**config.mk**
```make
export PLATFORM = ihp-sg13g2
export DESIGN_NAME = crank_decoder
export DESIGN_NICKNAME = d
export VERILOG_FILES = /design/src/rtl/crank_decoder.sv
export SDC_FILE = /design/constraint.sdc
export NUM_CORES = 1
export LEC_CHECK = 0
export BUFFER_PORTS_ARGS = -buffer_cell sg13g2_buf_4
export CORE_MARGIN = 20
export CORE_UTILIZATION = 50
export DETAILED_ROUTE_END_ITERATION = 16
export MAX_ROUTING_LAYER = Metal4
export PLACE_DENSITY = 0.74
export SLEW_MARGIN = 20
export SYNTH_ARGS = -nofsm -noshare
export SYNTH_HDL_FRONTEND = slang
export SYNTH_SLANG_ARGS = --single-unit
```
**constraint.sdc**
```tcl
create_clock -name clk -period 8.2 [get_ports clk]
set_input_delay 0.41 -clock clk [delete_from_list [all_inputs] [get_ports clk]]
set_output_delay 0.41 -clock clk [all_outputs]
set_load 0.01 [all_outputs]
```
**src/rtl/crank_decoder.sv**
```systemverilog
// crank_decoder: missing-tooth crank wheel decoder producing sync state, per-tooth trigger and phase data
module crank_decoder #(
  parameter int TOOTH_POSITIONS = 60,
  parameter int MISSING_TEETH = 1,
  parameter int QUANTA_PER_TOOTH = 256,
  parameter logic [31:0] STALL_CYCLES = 32'd50000000
) (
  input  logic        clk,
  input  logic        reset,
  input  logic        tooth_in,
  output logic        trigger,
  output logic [15:0] eng_phase,
  output logic [15:0] next_tooth_width,
  output logic [31:0] tooth_period,
  output logic        synced,
  output logic        sync_loss
);
  localparam int IW = $clog2(TOOTH_POSITIONS);
  localparam logic [IW-1:0] LAST = IW'(TOOTH_POSITIONS - MISSING_TEETH);
  localparam logic [IW-1:0] LAST1 = IW'(TOOTH_POSITIONS - MISSING_TEETH - 1);
  localparam logic [15:0] QW = 16'(QUANTA_PER_TOOTH);
  localparam logic [15:0] GAP_W = 16'((MISSING_TEETH + 1) * QUANTA_PER_TOOTH);
  localparam logic [2:0] GAP_K = 3'(2 * MISSING_TEETH + 1);
  typedef enum logic [1:0] {SEEK, PRESYNC, SYNCED} state_t;
  state_t state;
  logic s1, s2, s2_d, edge_r;
  logic [31:0] cnt, last_period;
  logic [IW-1:0] idx, nxt, idx_n;
  logic [1:0] seen;
  logic gap_eff, noise, stall, take, ok, good, fire, drop, upd;
  always_comb begin
    gap_eff = seen == 2'd2 && ({3'b0, cnt} << 1) > (35'(last_period) * 35'(GAP_K));
    noise = state == SYNCED && cnt < {2'b0, last_period[31:2]};
    stall = cnt == STALL_CYCLES;
    take = edge_r && !noise;
    nxt = idx + IW'(1);
    ok = nxt == LAST;
    good = gap_eff == ok;
    idx_n = gap_eff ? '0 : nxt;
    fire = take && !stall && good && (state == SYNCED || (state == PRESYNC && gap_eff));
    drop = state == SYNCED && (stall || (take && !good));
    upd = take && !stall && !gap_eff;
  end
  always_ff @(posedge clk) begin
    if (reset) begin
      {s1, s2, s2_d, edge_r, trigger, sync_loss, synced} <= '0;
      state <= SEEK;
      cnt <= '0;
      last_period <= '0;
      idx <= '0;
      seen <= '0;
      eng_phase <= '0;
      next_tooth_width <= '0;
      tooth_period <= '0;
    end else begin
      s1 <= tooth_in;
      s2 <= s1;
      s2_d <= s2;
      edge_r <= s2 & ~s2_d;
      cnt <= take ? 32'd1 : cnt + {31'd0, ~&cnt};
      trigger <= fire;
      sync_loss <= drop;
      synced <= fire || (synced && !drop);
      if (upd) last_period <= cnt;
      if (stall) begin
        state <= SEEK;
        seen <= take ? 2'd1 : 2'd0;
        idx <= '0;
        eng_phase <= '0;
        next_tooth_width <= '0;
        tooth_period <= '0;
      end else if (take) begin
        if (seen != 2'd2) seen <= seen + 2'd1;
        if (upd && (state != SYNCED || fire)) tooth_period <= cnt;
        idx <= state == SEEK ? '0 : idx_n;
        if (fire) begin
          eng_phase <= 16'(idx_n) * QW;
          next_tooth_width <= idx_n == LAST1 ? GAP_W : QW;
        end
        case (state)
          SEEK: if (gap_eff) state <= PRESYNC;
          PRESYNC: if (ok) state <= gap_eff ? SYNCED : SEEK;
          default: if (!good) state <= SEEK;
        endcase
      end
    end
  end
endmodule

```
Word-level counts from Yosys, hierarchy flattened. Cells that the tools add are included.

Add/subtract/negate cells: 3. Eq/ne operators: 12. Reduce and logical (&&, ||, !) cells: 32. $mul: 1. Bitwise logic cells: 2. $lt $le $gt $ge: 2. Multiplexer cells: 13.

Operators with widths (count): 33-bit by 34-bit greater-than comparator with 1-bit output (1); 32-bit by 2-bit multiplier with 34-bit output, second input constant (1); 32-bit by 1-bit adder with 32-bit output (1); 32-bit by 26-bit == test with 1-bit output, second input constant (1); 32-bit by 30-bit < comparator with 1-bit output (1); 32-bit AND reduction (1); 2-bit 2-to-1 mux (7); 6-bit == test, second input constant (2); 1-bit logical AND (12); 6-bit 2-to-1 mux (2); 10-bit 2-to-1 mux (1); 2-bit != test, second input constant (4); 6-bit by 1-bit adder with 6-bit output, second input constant (1); 1-bit logical NOT (6); 2-bit AND reduction (3); 2-bit == test, second input constant (2); 1-bit logical OR (4); 2-bit one-hot mux with 2 select lines (1); 4-bit AND reduction (1); 2-bit nonzero test (2); 2-bit OR reduction (2); 3-bit by 1-bit != test with 1-bit output, second input constant (1); 2-bit by 1-bit adder with 2-bit output, second input constant (1); 2-bit by 1-bit == test with 1-bit output, second input constant (1); 5 further kinds (6).

Input port bits: 3. Logic and storage cells: 81. Register bits: 135. Output and inout port bits: 67.

Logic depth before layout (Yosys ltp). Gate-level depths: netlist of run 1.

Depth in word-level cells: 11. Gate-level depth with buffers: 22. Gate-level depth less buffers: 14.

Worst setup path before layout of run 1. Ideal clock, no wire load.

Kind: register to register. Start: register last_period[8]. End: register tooth_period[9]. Path buffers: 5. Slack: 5541 ps. Setup time: 122 ps. Arrival time: 2537 ps. Period minus slack after synthesis: 2659 ps. Stages on the path, launching flop included: 20. Data required time: 8078 ps. Path through: dfrbpq_1 buf_8 o21ai_1 nand3_1 a21o_2 a221oi_1 xnor2_1 xor2_1 a21o_1 nor4_2 a221oi_1 and4_1 a221oi_1 buf_4 a21oi_2 buf_8 o21ai_1 buf_8 buf_16 mux2_1.

Word-level cells in the longest chain between the ends: 10. Elaborated cells on any way between the ends: 18. Classes of those cells: mul: 1; order compare: 2; eq/ne: 1; reduce/logical: 14.

Ends and longest elaborated chain: start: declaration (RTL line 27) `logic [31:0] cnt, last_period;`; start signal: assignment (RTL line 64) `if (upd) last_period <= cnt;`; parallel branches: the longest is 9 deep, another holds 32-bit by 2-bit multiplier with 34-bit output; 2-bit AND reduction (no source line) (*); end signal: assignment (RTL line 74) `if (upd && (state != SYNCED || fire)) tooth_period <= cnt;`; end: declaration (RTL line 14) `output logic [31:0] tooth_period,`.

Mark *: on every way between the ends. A chain may end at the register's enable or synchronous reset.

Worst setup path after layout of run 1.
Start: register last_period[8]. End: register tooth_period[17].

Same word-level chain as after synthesis.

==> results of run 1 <==
[through the flow]
step                      hold WS, ps  std cells  total power (uW)
after floorplan                 214.4       1593             856.0
after global placement          220.5       1584             861.1
after detailed placement        225.2       1584             861.8
after CTS                       179.4       1640              1683
after global routing            153.3       1640              1727
final                           195.6       1640              1678
[power breakdown]
group	internal (uW)	switching, uW	total, uW
Combinational	17.5	32.3	50.0
Sequential	804	3.19	807
Clock	580	239	820
[cells in the mapped netlist]
master    count  area, um2
and2_1       68      616.9
a22oi_1      43      466.5
a21o_2        1      14.52
nand3b_1      7      88.91
a21oi_1      86      780.2
nand2_1     105      762.0
mux2_1       56       1016
nor4_2        2      43.55
a21o_1       26      330.2
buf_16        3      136.1
o21ai_1     116       1052
nor3_1       34      308.4
tielo         1      7.258
a21oi_2       5      72.58
and3_1       12      152.4
and4_1       12      174.2
a221oi_1     22      319.3
nor3_2        2      32.66
nand2b_1     59      535.2
nand3_1      51      462.7
nor2b_1      33      299.4
dfrbpq_1    121       5928
buf_4        15      217.7
nand4_1      43      468.1
buf_8         7      165.1
xor2_1       27      391.9
buf_2        22      199.6
nand2_2       2      21.77
nor2_1      141       1023
inv_1        65      353.8
buf_1       121      878.2
xnor2_1      71       1031
nor4_1       26      283.0
or4_1         9      130.6
tiehi         1      7.258
or3_1        13      165.1
or2_1        22      199.6
[cell type report]
cell class	count	area, um2	share of cell area
tie cells	145	1052	0.04872
clock buffers	49	1504	0.06963
repair buffers	159	1481	0.06854
flip-flops and latches	121	5928	0.2744
multi-input cells	1094	11240	0.5205
inverters	65	353.8	0.01638
clock inverters	7	38.10	0.001764
[flip-flops by register name (all words and copies together) (netlist names), 2 cells and up]
signal,count
eng_phase,6
tooth_period,32
next_tooth_width,2
last_period,32
idx,6
cnt,32
state,2
seen,2
[cells by family (layout without fill, tap and decap cells)]
kind of cell / Yosys count / in the layout / share of synthesized area
mux: 56 / 56 / 0.05310
flops: 121 / 121 / 0.3098
simple gates: 641 / 641 / 0.3014
xor+xnor: 98 / 98 / 0.07434
other cells: 2 / 145 / 0.0007586
buf+inv: 233 / 280 / 0.1019
compound gates: 299 / 299 / 0.1586
[how the worst min path moves through the flow]
stage | endpoint | slack (ps) | cells past startpoint
floorplan | edge_r | 210 | 1
CTS | s1 | 180 | 2
finish | s1 | 200 | 2
global placement | edge_r | 220 | 1
global route | s1 | 150 | 2
detailed placement | edge_r | 230 | 1
[routing by layer]
metal   wire (um)  share of wire  track usage
Metal2      20430           0.50       0.2431
Metal3      18060           0.44       0.1537
Metal4       2502          0.061     0.004670
Metal5          0              0            -
==> metrics, run 1 <==
Die Area=0.05552 mm2; Max clock buf depth=3; Worst Hold Class=primary input to flip-flop; crit path cell chain=buf_1 -> buf_1 -> nand2b_1 -> or3_1 -> nand2_1 -> a221oi_1 -> mux2_1 -> nor4_1 -> nand4_1 -> nor4_2 -> a221oi_1 -> and4_1 -> a221oi_1 -> a21oi_2 -> o21ai_1 -> buf_1 -> buf_1 -> mux2_1; Final Skew=17.13 ps; PD cells=77.66 mW/mm2; HPWL Detailed=32.61 mm; design area=0.02160 mm2; post-placement cell area=0.02006 mm2; CTS tree=built; crit path to=tooth_period[17]; Antenna Nets Post-Route=0; outcome=complete, but fails checks; largest net degree at the start of global routing=17; # nets final=1638; commonest non-fill, non-tap cells in the layout=nor2_1, dfrbpq_1, tiehi, o21ai_1, buf_1; CP bufs+invs=4; RSZ-0062 raised after global routing=no; CP max-delay cell=a221oi_1; Yosys cell types=37; r2r endpoint=tooth_period[17]; Req. time, crit path=8450 ps; reg-to-reg startpoint=last_period[8]; relative slew slack=0.7808; worst endpoint data arrival time=4430 ps; Peak Freq=238.9 MHz; Post-CTS Hold Fix Bufs=0; final setup fails=0; cell count after synthesis=1450; wire per inst=24.99 um; CP top delay family=compound AO/OA/AOI/OAI gates; Post-CTS Setup Bufs=0; failing checks=max-fanout violations; initial detailed-routing violation count=718; first-pass GRT wire length=64.93 mm; Initial Util=0.5081; TritonCTS Buffers=49; leakage=1.104 uW; number of global-route vias before repair=10.15k; share of layout cells above drive strength 1=0.06463; fin crit period=4186 ps; width of the die=235.6 um; CTS Root Cell=buf_8; Setup WS post-layout=4014 ps; post-synthesis sequential area ratio=0.3098; worst-path fanout max=8; Die Ht=235.6 um; fillers=2161; Vias=10.36k; slowest stage delay, CP=480 ps; MaxCap Viol Count=0; FF+latch count, synth=121; number of cells on the critical path=18; CP Launch Type=flip-flop; reg2reg setup slack=4010 ps; Resized cells post-CTS=0; setup TNS=0 ps; fin util=0.5735; ANT cells=0; grt ovf=0; # DRC=0; Fin. Hold Viols=0; Crit. End Element=flip-flop; Area Growth Syn to Fin=12.88%; Pre-antenna DRT Iters=5; Taps Inserted=0; Worst-Margin Slew=549.7 ps; classification of the worst setup path=flip-flop to flip-flop; Std-Cell Core Area=0.03766 mm2; initial antenna violation count=0; Reg clk slew, reported paths=30 ps; Yosys warning count=1; commonest non-fill, non-tap cell in the layout=nor2_1; reg2reg path depth=18; CP Launch Point=last_period[8]; Port Buffer Count=45; Worst VDD drop=3.791 mV; Syn Area/Cell=13.20 um2; Total Routing Usage GR=0.1355; num rows=51; later-pin clock latency in the skew report=370 ps; # H-tree levels=5; dpl ws=4074 ps; period utilisation layout=0.5105; via/cell ratio=6.318; GPL Wtd Cong=0.5892; Worst path most repeated cell=buf_1; fin. max-slew vios=0; Clock Sinks=121; min-delay src=tooth_in; Post-Route WL=40.99 mm; io pins=70; Synth Cell Area=0.01914 mm2; pins over their fanout limit=1
(Power assumes the default switching activity.)
==> run 2: changes to the inputs <==
--- a/config.mk
+++ b/config.mk
@@ -5,12 +5,13 @@
 export SDC_FILE = /design/constraint.sdc
 export NUM_CORES = 1
 export LEC_CHECK = 0
+export ABC_AREA = 1
 export BUFFER_PORTS_ARGS = -buffer_cell sg13g2_buf_4
 export CORE_MARGIN = 20
 export CORE_UTILIZATION = 50
 export DETAILED_ROUTE_END_ITERATION = 16
 export MAX_ROUTING_LAYER = Metal4
-export PLACE_DENSITY = 0.74
+export PLACE_DENSITY = 0.75
 export SLEW_MARGIN = 20
 export SYNTH_ARGS = -nofsm -noshare
 export SYNTH_HDL_FRONTEND = slang
==> constraint.sdc (replaced) <==
create_clock -name clk -period 4 [get_ports clk]
set_input_delay 0.2 -clock clk [delete_from_list [all_inputs] [get_ports clk]]
set_output_delay 0.2 -clock clk [all_outputs]
set_load 0.01 [all_outputs]
==> metrics, run 2 <==
share of layout cells above drive strength 1=0.1347 (was 0.06463); cell count after synthesis=1217 (was 1450); number of global-route vias before repair=8017 (was 10.15k); classification of the worst setup path=flip-flop to flip-flop (unchanged); worst endpoint data arrival time=3780 ps (was 4430 ps); first-pass GRT wire length=48.88 mm (was 64.93 mm); width of the die=220.1 um (was 235.6 um); Max clock buf depth=3 (unchanged); most common cell in the netlist=inv_1 (was nor2_1); Final Skew=14.76 ps (was 17.13 ps); reg-to-reg startpoint=last_period[4] (was last_period[8]); multi-input logic area=0.007637 mm2 (was 0.01124 mm2); CTS tree=built (unchanged); Peak Freq=282.2 MHz (was 238.9 MHz); synth top area cells=dfrbpq_1, a21oi_1, nand2_1 (was dfrbpq_1, o21ai_1, xnor2_1); CP Launch Point=last_period[4] (was last_period[8]); grt ovf=0 (unchanged); FF+latch count, synth=121 (unchanged); Crit. End Element=flip-flop (unchanged); Worst-Margin Slew=449.4 ps (was 549.7 ps); Yosys warning count=1 (unchanged); slowest stage delay, CP=250 ps (was 480 ps); relative slew slack=0.8208 (was 0.7808); Pre-antenna DRT Iters=5 (unchanged); GPL Wtd Cong=0.6008 (was 0.5892); Port Buffer Count=45 (unchanged); Syn Area/Cell=13.33 um2 (was 13.20 um2); post-synthesis compound-gate area fraction=0.1478 (was 0.1586); # H-tree levels=5 (unchanged); Antenna Nets Post-Route=0 (unchanged); failing checks=max-fanout violations (unchanged); final setup fails=0 (unchanged); leakage=0.9193 uW (was 1.104 uW); Initial Util=0.5195 (was 0.5081); num rows=46 (was 51); fillers=1736 (was 2161); Reg clk slew, reported paths=30 ps (about the same); Total Routing Usage GR=0.1168 (was 0.1355); commonest non-fill, non-tap cell in the layout=inv_1 (was nor2_1); worst-path fanout max=8 (unchanged); CTS Root Cell=buf_8 (unchanged); design area=0.01810 mm2 (was 0.02160 mm2); largest net degree at the start of global routing=17 (unchanged); Sequential Area=0.005928 mm2 (unchanged); wire per inst=21.62 um (was 24.99 um); ANT cells=0 (unchanged); later-pin clock latency in the skew report=370 ps (about the same); io pins=70 (unchanged); Die Area=0.04844 mm2 (was 0.05552 mm2); setup TNS=0 ps (unchanged); Clock Sinks=121 (unchanged); Req. time, crit path=4230 ps (was 8450 ps); fin. max-slew vios=0 (unchanged); outcome=complete, but fails checks (unchanged); post-synthesis sequential area ratio=0.3655 (was 0.3098); period utilisation layout=0.8859 (was 0.5105); initial antenna violation count=0 (unchanged); commonest non-fill, non-tap cells in the layout=inv_1, nand2_1, nor2_1, dfrbpq_1, tiehi (was nor2_1, dfrbpq_1, tiehi, o21ai_1, buf_1); Top FF cell, synth=dfrbpq_1 (unchanged); Synth area leader=dfrbpq_1 (unchanged); Worst Hold Class=primary input to flip-flop (unchanged); Area Growth Syn to Fin=11.64% (was 12.88%); Std-Cell Core Area=0.03121 mm2 (was 0.03766 mm2); Fin. Hold Viols=0 (unchanged); # DRC=0 (unchanged); HPWL Detailed=23.89 mm (was 32.61 mm); Worst VDD drop=10.13 mV (was 3.791 mV); fin crit period=3544 ps (was 4186 ps); post-placement cell area=0.01654 mm2 (was 0.02006 mm2); Vias=7957 (was 10.36k); TritonCTS Buffers=49 (unchanged); Worst path most repeated cell=nand2_2 (was buf_1); PD cells=196.3 mW/mm2 (was 77.66 mW/mm2); Synth Cell Area=0.01622 mm2 (was 0.01914 mm2); pins over their fanout limit=1 (unchanged); initial detailed-routing violation count=322 (was 718); Yosys cell types=36 (was 37); # nets final=1401 (was 1638); MaxCap Viol Count=0 (unchanged); Die Ht=220.1 um (was 235.6 um); min-delay src=reset (was tooth_in); Top Registers=cnt: 32 flops, last_period: 32 flops, tooth_period: 32 flops (unchanged); simple-gate share of the synthesized area=0.2712 (was 0.3014); Post-Route WL=30.34 mm (was 40.99 mm); post-synthesis xor/xnor area fraction=0.05192 (was 0.07434); mux contribution to synthesized area=0 (was 0.05310); Taps Inserted=0 (unchanged); via/cell ratio=5.671 (was 6.318); area share of the largest cell type after synthesis=0.3655 (was 0.3098); CP Launch Type=flip-flop (unchanged); total power=3554 uW (was 1678 uW); RSZ-0062 raised after global routing=no (unchanged); Post-synth top cells=inv_1, nand2_1, nor2_1, dfrbpq_1, a21oi_1 (was nor2_1, buf_1, dfrbpq_1, o21ai_1, nand2_1); worst hold slack=61.55 ps (was 195.6 ps); CP max-delay cell=dfrbpq_1 (was a221oi_1); main combinational cell family by area after synthesis=simple AND/OR/NAND/NOR gates (unchanged)
## run 2: stage by stage
stage,setup WS (ps),util,std cells
CTS,362.5,0.5799,1403
global placement,478.0,0.5300,1346
finish,456.3,0.5800,1403
global route,60.40,0.5800,1403
floorplan,1309,-,1360
detailed placement,396.6,0.5300,1346
## run 2: cells by family (layout without fill, tap and decap cells)
| logic type | Yosys count | count (layout) |
|---|---|---|
| flip-flops | 121 | 121 |
| XOR/XNOR | 58 | 58 |
| buffers and inverters | 272 | 315 |
| other | 2 | 145 |
| AO/OA/AOI/OAI | 255 | 255 |
| AND/OR/NAND/NOR | 509 | 509 |
## run 2: final timing paths
check | endpoint | slack (ps) | cells past startpoint
setup / recovery | last_period[12] | 460 | 31
hold / removal | trigger | 60 | 4
setup reg to reg | last_period[12] | 460 | 31
hold reg to reg | edge_r | 230 | 1
## run 2: critical path: cells and delay by family, from the launching register on
kind                      cells  cell delay (ps)
and+or+nand+nor              23             2130
xor gates and xnor gates      1              190
DFF                           1              250
buffers and inverters         4              600
AOI/OAI and AO/OA             3              250
## run 2: cell type report
cell class	count	share of cell area
Multi-Input combinational cell	822	0.4218
Clock buffer	49	0.08308
Clock inverter	7	0.002105
Tie cell	145	0.05813
Sequential cell	121	0.3274
Inverter	166	0.05151
Timing Repair Buffer	93	0.05592
## run 2: layer usage
| layer | track usage | vias up | wire (um) |
|---|---|---|---|
| Metal2 | 0.2051 | 3570 | 15620 |
| Metal3 | 0.1386 | 192 | 13480 |
| Metal4 | 0.0006408 | 0 | 1236 |
| Metal5 | - | - | 0 |
| Metal1 | - | 4195 | - |
## run 2: what timing repair did
| item | CTS | global route |
|---|---|---|
| setup endpoints to repair | 0 | 2 |
| hold buffers | 1 | 0 |
| gates resized for setup | 0 | 1 |
| setup buffers | 0 | 0 |
| hold endpoints to repair | 1 | 0 |
## run 2: report_power, final
part | total, uW | switching, uW | internal, uW
combinational | 201 | 130 | 71.2
clock | 1660 | 473 | 1190
sequential | 1690 | 18.9 | 1670
total | 3550 | 621 | 2930
==> run 3: changes to the inputs <==
--- a/config.mk
+++ b/config.mk
@@ -7,7 +7,7 @@
 export LEC_CHECK = 0
 export ABC_AREA = 1
 export BUFFER_PORTS_ARGS = -buffer_cell sg13g2_buf_4
-export CORE_MARGIN = 20
+export CORE_MARGIN = 22
 export CORE_UTILIZATION = 50
 export DETAILED_ROUTE_END_ITERATION = 16
 export MAX_ROUTING_LAYER = Metal4
==> metrics, run 3 (synthesis results as in run 2) <==
largest net degree at the start of global routing=17 (unchanged); first-pass GRT wire length=49.80 mm (was 48.88 mm); MaxCap Viol Count=0 (unchanged); Total Routing Usage GR=0.1147 (was 0.1168); io pins=70 (unchanged); Taps Inserted=0 (unchanged); outcome=complete, but fails checks (unchanged); CP top delay family=simple AND/OR/NAND/NOR gates (unchanged); period utilisation layout=0.8898 (was 0.8859); Worst VDD drop=7.970 mV (was 10.13 mV); Worst Hold Class=flip-flop to flip-flop (was primary input to flip-flop); Clock Sinks=121 (unchanged); switching portion of total power=0.1764 (was 0.1748); width of the die=224.1 um (was 220.1 um); Top Metal Used=Metal4 (unchanged); Die Ht=224.1 um (was 220.1 um); via/cell ratio=5.680 (was 5.671); Top Registers=cnt: 32 flops, last_period: 32 flops, tooth_period: 32 flops (unchanged); classification of the worst setup path=flip-flop to flip-flop (unchanged); Post-CTS Hold Fix Bufs=2 (was 1); GPL Wtd Cong=0.6169 (was 0.6008); Worst-Margin Slew=360.6 ps (was 449.4 ps); Resized cells post-CTS=0 (unchanged); # nets final=1401 (unchanged); Post-CTS Setup Bufs=0 (unchanged); Flop pwr share=0.475 (was 0.476); relative slew slack=0.8562 (was 0.8208); fin crit period=3559 ps (was 3544 ps); Routed Metal4 length=1.546 mm (was 1.236 mm); failing checks=max-fanout violations (unchanged); Final Skew=16.87 ps (was 14.76 ps); Pre-antenna DRT Iters=5 (unchanged); Pint=2933 uW (was 2932 uW); placed insts=1345 (was 1346); pins over their fanout limit=1 (unchanged); Hold Path Stages=1 (was 4); Crit. End Element=flip-flop (unchanged); Initial Util=0.5071 (was 0.5195); worst hold slack=237.1 ps (was 61.55 ps); worst-path fanout max=8 (unchanged); # H-tree levels=5 (unchanged); Fin. Hold Viols=0 (unchanged); Clock power frac=0.469 (was 0.467); number of cells on the critical path=29 (was 31); wire per inst=22.13 um (was 21.62 um); Antenna Nets Post-Route=0 (unchanged); Metal2 wire length=16.33 mm (was 15.62 mm); share of layout cells above drive strength 1=0.1340 (was 0.1347); Port Buffer Count=45 (unchanged); later-pin clock latency in the skew report=380 ps (was 370 ps); TritonCTS Buffers=49 (unchanged); commonest non-fill, non-tap cell in the layout=inv_1 (unchanged); # DRC=0 (unchanged); Comb power frac=0.056 (was 0.057); Area Growth Syn to Fin=11.68% (was 11.64%); HPWL Detailed=24.19 mm (was 23.89 mm); CP max-delay cell=dfrbpq_1 (unchanged); leakage=0.9570 uW (was 0.9193 uW); final setup fails=0 (unchanged); initial detailed-routing violation count=427 (was 322); Std-Cell Core Area=0.03198 mm2 (was 0.03121 mm2); initial antenna violation count=0 (unchanged); fin. max-slew vios=0 (unchanged); num rows=47 (was 46); Peak Freq=281.0 MHz (was 282.2 MHz); fin cells=1403 (unchanged); DR WL Metal3=13.18 mm (was 13.48 mm); RSZ-0062 raised after global routing=no (unchanged); Max clock buf depth=3 (unchanged); reg2reg path depth=29 (was 31); Die Area=0.05022 mm2 (was 0.04844 mm2); sw power=628.2 uW (was 621.2 uW); Req. time, crit path=4250 ps (was 4230 ps); CP bufs+invs=2 (was 4); commonest non-fill, non-tap cells in the layout=inv_1, nand2_1, nor2_1, dfrbpq_1, tiehi (unchanged); ANT cells=0 (unchanged); grt ovf=0 (unchanged); CP Launch Type=flip-flop (unchanged); PD cells=196.7 mW/mm2 (was 196.3 mW/mm2); Reg clk slew, reported paths=30 ps (about the same); worst endpoint data arrival time=3810 ps (was 3780 ps); Vias=7969 (was 7957); number of global-route vias before repair=7866 (was 8017); CTS Root Cell=buf_8 (unchanged); slowest stage delay, CP=240 ps (was 250 ps); Post-Route WL=31.06 mm (was 30.34 mm); CTS tree=built (unchanged); setup TNS=0 ps (unchanged); fin util=0.5664 (was 0.5800)
-- run 3: cell types whose count changed in the layout (fill, tap and decap cells not counted), sizes merged --
cell	before	now
dlygate4sd3	1	2
buf	141	140
-- run 3: power by group through the flow --
stage	sequential [uW]	clock, uW	combinational [uW]
after detailed placement	1700	0	194
final	1690	1670	201
after CTS	1690	1690	196
after floorplan	1690	0	174
after global placement	1700	0	191
after global routing	1690	1760	226
-- run 3: per-layer routing --
layer   vias to the layer above  track usage
Metal1                     4213            -
Metal2                     3527       0.2102
Metal3                      229       0.1272
Metal4                        0     0.002965
Metal5                        -            -
-- run 3: per-stage QoR --
step | setup slack (ps) | total power, uW | area, um2
detailed placement | 491.3 | 1897 | 16540
floorplan | 1309 | 1868 | 17250
global placement | 656.7 | 1894 | 16540
finish | 440.9 | 3562 | 18110
CTS | 469.7 | 3574 | 18110
global route | 107.4 | 3677 | 18110
-- run 3: worst paths after layout --
path	from	endpoint	slack, ps
max	last_period[3]	tooth_period[26]	440
min	s2_d	edge_r	240
max reg2reg	last_period[3]	tooth_period[26]	440
min reg2reg	s2_d	edge_r	240
-- run 3: area by class of cell --
type	instances	area (um2)
inverter	166	932.6
clock inverter	7	38.10
tie	145	1052
clock buffer	49	1504
timing repair buffer	93	1020
multi-input combinational	822	7637
fill	1820	13870
sequential	121	5928
